File: src/rtl/cdb_broadcaster.sv
// -----------------------------------------------------------------------------
// cdb_broadcaster
//   Transmit side of the common data bus. Each functional unit deposits
//   completed (tag, value) results into its own small FIFO; every cycle a
//   round-robin arbiter picks up to NUM_CDB non-empty FIFOs and loads their
//   heads into registered broadcast lanes, filling lanes from 0 upward.
//
//   Optional feature macro: CDB_BYPASS_EN
//     When defined, an FU whose FIFO is empty may compete with its incoming
//     result in the same cycle; a granted bypass result goes straight to a
//     lane without touching the FIFO. When undefined, every result is
//     written to its FIFO first, which adds one idle cycle of latency.
// -----------------------------------------------------------------------------
module cdb_broadcaster #(
  parameter int NUM_FU     = 8,
  parameter int NUM_CDB    = 2,
  parameter int BIT_WIDTH  = 32,
  parameter int TAG_WIDTH  = 8,
  parameter int FIFO_DEPTH = 2
) (
  input  logic                                clk,
  input  logic                                reset,
  input  logic [NUM_FU-1:0]                   fu_valid,
  output logic [NUM_FU-1:0]                   fu_ready,
  input  logic [NUM_FU-1:0][TAG_WIDTH-1:0]    fu_tag,
  input  logic [NUM_FU-1:0][BIT_WIDTH-1:0]    fu_value,
  output logic [NUM_CDB-1:0][TAG_WIDTH-1:0]   funcUnitTags,
  output logic [NUM_CDB-1:0][BIT_WIDTH-1:0]   funcUnitOut,
  output logic [NUM_CDB-1:0]                  valueReady
);

  localparam int FU_W   = (NUM_FU > 1) ? $clog2(NUM_FU) : 1;
  localparam int LANE_W = (NUM_CDB > 1) ? $clog2(NUM_CDB) : 1;
  localparam int PTR_W  = $clog2(FIFO_DEPTH);
  localparam int CNT_W  = PTR_W + 1;

  typedef struct packed {
    logic [TAG_WIDTH-1:0] tag;
    logic [BIT_WIDTH-1:0] value;
  } result_t;

  // Per-FU result storage and bookkeeping
  result_t                      mem [NUM_FU][FIFO_DEPTH];
  logic [NUM_FU-1:0][PTR_W-1:0] wr_ptr;
  logic [NUM_FU-1:0][PTR_W-1:0] rd_ptr;
  logic [NUM_FU-1:0][CNT_W-1:0] count;
  logic [FU_W-1:0]              rr_ptr;

  logic [NUM_FU-1:0] not_empty;
  logic [NUM_FU-1:0] eligible;
  logic [NUM_FU-1:0] grant;
  logic [NUM_FU-1:0] push;
  logic [NUM_FU-1:0] pop;
  result_t           head [NUM_FU];

  result_t            lane_nxt [NUM_CDB];
  logic [NUM_CDB-1:0] lane_vld_nxt;
  logic               any_grant;
  logic [FU_W-1:0]    last_idx;

  // Occupancy flags and acceptance handshake; ready ignores a same-cycle pop
  always_comb begin
    for (int i = 0; i < NUM_FU; i++) begin
      not_empty[i] = (count[i] != '0);
      fu_ready[i]  = reset && (count[i] < CNT_W'(FIFO_DEPTH));
    end
  end

  // Candidate head per FU: FIFO head, or the incoming result when bypassing
  always_comb begin
    for (int i = 0; i < NUM_FU; i++) begin
      if (not_empty[i]) begin
        head[i]     = mem[i][rd_ptr[i]];
        eligible[i] = 1'b1;
      end else begin
`ifdef CDB_BYPASS_EN
        head[i]     = '{tag: fu_tag[i], value: fu_value[i]};
        eligible[i] = fu_valid[i] && fu_ready[i];
`else
        head[i]     = '0;
        eligible[i] = 1'b0;
`endif
      end
    end
  end

  // Round-robin scan from rr_ptr: k-th eligible FU found drives lane k
  always_comb begin
    int n_grant;
    int idx;
    // NOTE: every output of a combinational block gets a default up front so
    // no path leaves it unassigned; otherwise synthesis infers a latch.
    n_grant      = 0;
    idx          = 0;
    grant        = '0;
    last_idx     = '0;
    lane_vld_nxt = '0;
    for (int k = 0; k < NUM_CDB; k++) lane_nxt[k] = '0;
    for (int j = 0; j < NUM_FU; j++) begin
      idx = int'(rr_ptr) + j;
      if (idx >= NUM_FU) idx = idx - NUM_FU;
      if (eligible[FU_W'(idx)] && (n_grant < NUM_CDB)) begin
        grant[FU_W'(idx)]                 = 1'b1;
        lane_vld_nxt[LANE_W'(n_grant)]    = 1'b1;
        lane_nxt[LANE_W'(n_grant)]        = head[FU_W'(idx)];
        last_idx                          = FU_W'(idx);
        n_grant                           = n_grant + 1;
      end
    end
    any_grant = (n_grant != 0);
  end

  // Pop granted stored heads; a granted bypass result skips the FIFO write
  always_comb begin
    for (int i = 0; i < NUM_FU; i++) begin
      pop[i]  = grant[i] && not_empty[i];
      push[i] = fu_valid[i] && fu_ready[i] && !(grant[i] && !not_empty[i]);
    end
  end

  // FIFO pointers and counts; simultaneous push and pop leaves count unchanged
  always_ff @(posedge clk or negedge reset) begin
    if (!reset) begin
      // NOTE: sequential state uses non-blocking assignments so every register
      // samples pre-edge values, independent of statement order.
      wr_ptr <= '0;
      rd_ptr <= '0;
      count  <= '0;
    end else begin
      for (int i = 0; i < NUM_FU; i++) begin
        if (push[i]) wr_ptr[i] <= wr_ptr[i] + PTR_W'(1);
        if (pop[i])  rd_ptr[i] <= rd_ptr[i] + PTR_W'(1);
        case ({push[i], pop[i]})
          2'b10:   count[i] <= count[i] + CNT_W'(1);
          2'b01:   count[i] <= count[i] - CNT_W'(1);
          default: count[i] <= count[i];
        endcase
      end
    end
  end

  // Result storage write port
  always_ff @(posedge clk) begin
    // NOTE: the storage array is deliberately not reset; emptiness is tracked
    // by count, so stale entries are never read and the RAM stays reset-free.
    for (int i = 0; i < NUM_FU; i++) begin
      if (push[i]) mem[i][wr_ptr[i]] <= '{tag: fu_tag[i], value: fu_value[i]};
    end
  end

  // Broadcast lane registers and round-robin pointer update
  always_ff @(posedge clk or negedge reset) begin
    if (!reset) begin
      valueReady   <= '0;
      funcUnitTags <= '0;
      funcUnitOut  <= '0;
      rr_ptr       <= '0;
    end else begin
      for (int k = 0; k < NUM_CDB; k++) begin
        valueReady[k]   <= lane_vld_nxt[k];
        funcUnitTags[k] <= lane_nxt[k].tag;
        funcUnitOut[k]  <= lane_nxt[k].value;
      end
      if (any_grant) begin
        rr_ptr <= (last_idx == FU_W'(NUM_FU - 1)) ? '0 : last_idx + FU_W'(1);
      end
    end
  end

endmodule

File: config.mk
export PLATFORM = asap7
export DESIGN_NAME = cdb_broadcaster
export DESIGN_NICKNAME = d
export VERILOG_FILES = /design/src/rtl/cdb_broadcaster.sv
export SDC_FILE = /design/constraint.sdc
export NUM_CORES = 2
export LEC_CHECK = 0
export ABC_AREA = 0
export BUFFER_PORTS_ARGS = -buffer_cell BUFx4_ASAP7_75t_R
export CAP_MARGIN = 20
export CORE_MARGIN = 1
export CORE_UTILIZATION = 60
export CORNER = BC
export DETAILED_ROUTE_END_ITERATION = 10
export HOLD_SLACK_MARGIN = 12.0
export PLACE_DENSITY = 0.87
export SKIP_CTS_REPAIR_TIMING = 1
export SYNTH_ARGS = -nofsm -noshare
export SYNTH_HDL_FRONTEND = slang
export SYNTH_SLANG_ARGS = --single-unit
File: constraint.sdc
# times in ps, capacitances in fF
create_clock -name clk -period 1010 [get_ports clk]
set_input_delay 151.5 -clock clk [delete_from_list [all_inputs] [get_ports clk]]
set_output_delay 151.5 -clock clk [all_outputs]
set_load 1 [all_outputs]
Word level (Yosys, flattened, before mapping)

Memory sizes are Yosys's and may differ from the RTL's.
Cells that the tools add are included.

Memory bits (writable): 640
Input bits: 330
Flip-flop bits (word level): 117
Latch bits: 0
Memories kept: 1
ROM bits: 0

Memory list:

| memory | words | width | rd ports | clocked after memory_dff | write ports | RTL line | source |
|---|---|---|---|---|---|---|---|
| mem    | 8     | 80    | 8        | 0                        | 8           | 43       | `result_t mem [NUM_FU][FIFO_DEPTH];` |

Order comparisons: 99
Mux-type cells: 228
Div/mod/pow operators: 0
Bitwise gates (word level): 45
Eq/ne operators: 17
Reduce and logical (&&, ||, !) cells: 110
Multiply operators: 0
Shift operators: 0
$add $sub $neg: 55

Operators by type and width:

| cell                                                | count |
|---|---|
| two-way mux 40 bit                                  | 64 |
| two-way mux 80 bit                                  | 15 |
| binary-select mux 40 bit (select 3 bit)             | 8 |
| demux 40 bit (select 1 bit)                         | 15 |
| bitwise mux 80 bit                                  | 7 |
| adder 32 x 2 -> 32 bit, second input constant       | 7 |
| < comparator 32 x 3 -> 1 bit, second input constant | 7 |
| two-way mux 32 bit                                  | 7 |
| logical AND 1 bit                                   | 77 |
| two-way mux 8 bit                                   | 8 |
| OR 8 bit                                            | 7 |
| two-way mux 3 bit                                   | 17 |
| two-way mux 1 bit                                   | 49 |
| < comparator 3 x 5 -> 1 bit, second input constant  | 8 |
| >= comparator 3 x 4 -> 1 bit, second input constant | 9 |
| >= comparator 2 bit, second input constant          | 16 |
| NOT 1 -> 2 bit                                      | 16 |
| one-hot mux 2 bit (2 select lines)                  | 8 |
| nonzero test 2 bit                                  | 16 |
| nonzero test 32 bit                                 | 1 |
| >= comparator 4 bit, second input constant          | 7 |
| binary-select mux 1 bit (select 3 bit)              | 8 |
| demux 1 bit (select 3 bit)                          | 8 |
| >= comparator 3 x 1 -> 1 bit, second input constant | 8 |
| 24 further kinds                                    | 161 |

Longest topological paths before layout

Word-level depth: 32
Mapped depth: 17

Worst setup path before layout

OpenSTA, ideal clock, no wires.

Path kind: register to register
Start point: register rr_ptr[0]
End point: register funcUnitOut[13] (netlist bit)
Arrival time: 329.6 ps
Library setup time: 14.6 ps
Required time: 995.4 ps
Setup slack: 665.7 ps
Stages on the path, launching flop included: 15
Cell sequence: DFFASRHQNx1 -> BUFx6f -> NOR2x2 -> XNOR2x2 -> BUFx3 -> OR4x1 -> OA211x2 -> OA31x2 -> AO221x1 -> AO221x1 -> NOR2x1 -> AND5x1 -> BUFx3 -> AO21x1 -> AO21x2

RTL lines:

| element                       | RTL line | source |
|---|---|---|
| start, declared               | 47       | `logic [FU_W-1:0] rr_ptr;` |
| start signal, assigned        | 165      | `rr_ptr <= (last_idx == FU_W'(NUM_FU - 1)) ? '0 : last_idx + FU_W'(1);` |
| end signal, assigned by index | 162      | `funcUnitOut[k] <= lane_nxt[k].value;` |
| end, declared                 | 28       | `output logic [NUM_CDB-1:0][BIT_WIDTH-1:0] funcUnitOut,` |

==> impl_metrics.py <==
metrics = {
    "cells_and_area": {
        "area_growth_pct": 6.09,
        "num_antenna_cells": 0,
        "nets": 5262,
        "fill_cells": 5081,
        "final_core_util_pct": 64.0,
        "drive_above_1_share_pct": 31.1,
    },
    "floorplanning": {
        "dieWidth_um": 32.9,
        "coreArea_sq_um": 949,
        "initial_core_util_pct": 60.4,
        "die_h_um": 32.9,
        "die_area_sq_um": 1080,
        "core.rowCount": 114,
        "ios": 420,
    },
    "critical_path": {
        "r2r_end": "funcUnitOut[8]",
        "cp-end-kind": "flop",
        "cpMostUsedCell": "AND3x1",
        "reg2regPathDepth": 13,
        "cp_num_buf_inv": 3,
        "critPathSlowestCell": "DFFASRHQNx1",
        "startpoint_type": "flop",
        "cp.required_ps": 1079,
        "crit_fanout": 116,
        "crit_arrival_ps": 856,
        "regToRegStartpoint": "rr_ptr[1]",
        "reg2reg_slack_ps": 224,
        "crit_type": "flop to flop",
        "critPathTopFamily": "simple AND/OR/NAND/NOR gates",
        "cp_cell_sequence": "INVx5 > BUFx6f > BUFx16f > AND3x1 > OR5x1 > AND2x4 > AND2x2 > AO32x1 > NOR2x2 > NOR2x1 > NAND2x1 > AND3x1 > OAI21x1",
        "slowest_delay_ps": 127,
    },
    "hold_path": {
        "whs_path_depth": 1,
        "hold_path.startpoint": "count[14]",
        "hold_end": "count[15]",
        "hold_path_class": "flop to flop",
    },
    "sta": {
        "min_period_ps": 786,
        "slew_headroom_pct": -66.4,
        "timing.fmax_mhz": 1270,
        "tns_ps": 0,
        "slew_viol_final": 227,
        "tightest_slew_ps": 532,
        "rsz0062_at_grt": "no",
        "finalHoldViolations": 0,
        "timing.final.crit_share_pct": 77.8,
        "setup_slack_ps": 224,
        "setup_viol": 0,
        "clock_skew_ps": 11.4,
    },
    "placement": {
        "post-place-ws_ps": 311,
        "port_buffers": 378,
        "place.gp.congestion": 0.671,
        "dpl.hpwl_mm": 11.8,
    },
    "detailed_routing": {
        "drt-initial-drc-count": 1727,
        "dr.pass1.iters": 5,
        "ant_nets": 0,
        "drt_wl_total_mm": 15.8,
        "wl_per_cell_um": 3.02,
        "vias": 46500,
        "drc_errors": 0,
        "viasPerCell": 8.88,
    },
    "cts": {
        "htreeDepth": 1,
        "clk_pin_slew_ps": 18,
        "cts_sinks": 552,
        "cts_tree": "built",
        "clk_path_buf_depth": 3,
        "root_buffer": "BUFx8",
        "clkLatencyLatePin_ps": 83,
        "cts_buffers": 29,
    },
    "logic_synthesis": {
        "synth.distinct_cells": 51,
        "syn_inst": 4844,
        "syn_area_sq_um": 573,
        "ys_seq_elements": 552,
        "async_reset_ff_share_pct": 13.0,
        "yosys_warnings": 1,
        "syn_area_per_cell_sq_um": 0.118,
        "synthTopCellsByArea": "DFFHQNx1 (24%), AO21x1 (12%), NOR2x1 (8.6%)",
        "synth_largest_area_cell": "DFFHQNx1",
        "synth_top_area_share_pct": 24.4,
        "yosysSeqAreaShare_pct": 29.2,
        "ys.flop_type": "DFFHQNx1",
    },
    "run_status": {
        "violations": "max-slew violations",
        "status": "finished, violations left",
    },
    "run": {
        "cap_viol_max_count": 0,
    },
    "global_routing": {
        "grt_pass1_wl_mm": 22.8,
        "grt_use_total_pct": 16.7,
        "grt_pass1_vias": 39000,
        "grt_overflow": 0,
        "grt_max_degree": 177,
    },
}
routing by layer:
layer,vias up,track usage [%],part of all wire (%),wire [um]
M7,-,0.00515,0,0
M6,0,0.00572,0.22,35
M5,28,3.69,3.7,589
M4,458,7.50,20,3230
M3,4760,29.1,42,6640
M2,24200,42.6,34,5330
M1,17000,-,-,-
cell usage after synthesis (7+ instances only):
library cell	instances
INVx1	199
AO32x1	7
BUFx6f	10
AO21x2	10
OA22x2	74
AND2x2	253
NAND2x1	437
AOI221x1	16
AOI21x1	142
AND3x1	148
BUFx2	453
DFFHQNx1	480
OAI21x1	90
OA21x2	118
DFFASRHQNx1	72
BUFx3	12
OR3x1	141
AND4x1	10
AOI211x1	37
OA211x2	424
AO221x1	92
XNOR2x2	24
NOR2x1	566
OR2x2	121
OAI22x1	47
OR4x1	8
AO21x1	791
cell type report:
type,count,area (sq um),area share [%]
clock buffer,39,10.8,1.78
clock inverter,11,2.57,0.422
inverter,203,9.04,1.49
multi-input combinational,3611,361,59.4
sequential,552,167,27.5
tap,286,8.34,1.37
tie,113,4.94,0.813
timing repair buffer,422,43.7,7.18
worst max path at each step:
stage / startpoint / endpoint / cells past startpoint / slack [ps]
final: rr_ptr[1] / funcUnitOut[8] / 13 / 224
after global routing: rr_ptr[1] / funcUnitOut[8] / 13 / 233
after CTS: rr_ptr[1] / funcUnitOut[14] / 11 / 305
after detailed placement: rr_ptr[1] / funcUnitOut[14] / 11 / 311
after global placement: rr_ptr[1] / funcUnitTags[6] / 11 / 343
after floorplan: rr_ptr[0] / funcUnitOut[13] / 14 / 666
worst reg2reg max path: cells and delay by family, from the launching register on:
family / cells / stage delay, ps
buffers and inverters: 3 / 225
AO/OA/AOI/OAI: 2 / 46
flip-flops: 1 / 127
AND/OR/NAND/NOR: 8 / 378
cell families (layout without fill, tap and decap cells):
family | after synthesis | after routing | synth area share [%]
compound gates | 1873 | 1873 | 35.8
xor+xnor | 29 | 29 | 0.812
fa+ha+maj | 3 | 3 | 0.0687
buf+inv | 679 | 675 | 7.79
flops | 552 | 552 | 29.2
other cells | 2 | 113 | 0.0153
simple gates | 1706 | 1706 | 26.3
cells in the final DEF, fill, tap and decap left out, drive strengths merged, types with 3 or more instances in the layout:
cell / instances
AO21: 801
NOR2: 568
DFFHQN: 480
BUF: 461
NAND2: 437
OA211: 424
AND2: 258
INV: 208
AND3: 148
AOI21: 142
OR3: 141
OR2: 122
OA21: 118
AO221: 92
OAI21: 90
OA22: 74
DFFASRHQN: 72
TIEHI: 72
OAI22: 47
TIELO: 41
AOI211: 37
XNOR2: 24
AOI221: 16
AND4: 13
OR4: 8
AO32: 7
AOI22: 6
CKINVDC: 6
XOR2: 5
NOR3: 5
AO211: 4
OA31: 4
AND5: 4
OA222: 3
MAJ: 3
AO222: 3
sequential cells by signal (all words and copies together) (netlist names):
register,cells
wr_ptr,8
rr_ptr,3
funcUnitOut,32
mem,480
valueReady,1
count,16
funcUnitTags,8
rd_ptr,4
metrics by stage:
| step | hold WS (ps) | area, sq um | cells |
|---|---|---|---|
| global placement | 47.9 | 593 | 5183 |
| floorplan | 46.8 | 578 | 4955 |
| finish | 47.0 | 608 | 5237 |
| CTS | 45.2 | 607 | 5235 |
| global route | 46.1 | 608 | 5237 |
| detailed placement | 48.2 | 594 | 5185 |
Power is left out: the tool's default activity adds up to more than one toggle a clock period on the data nets, which glitch-free logic cannot reach.
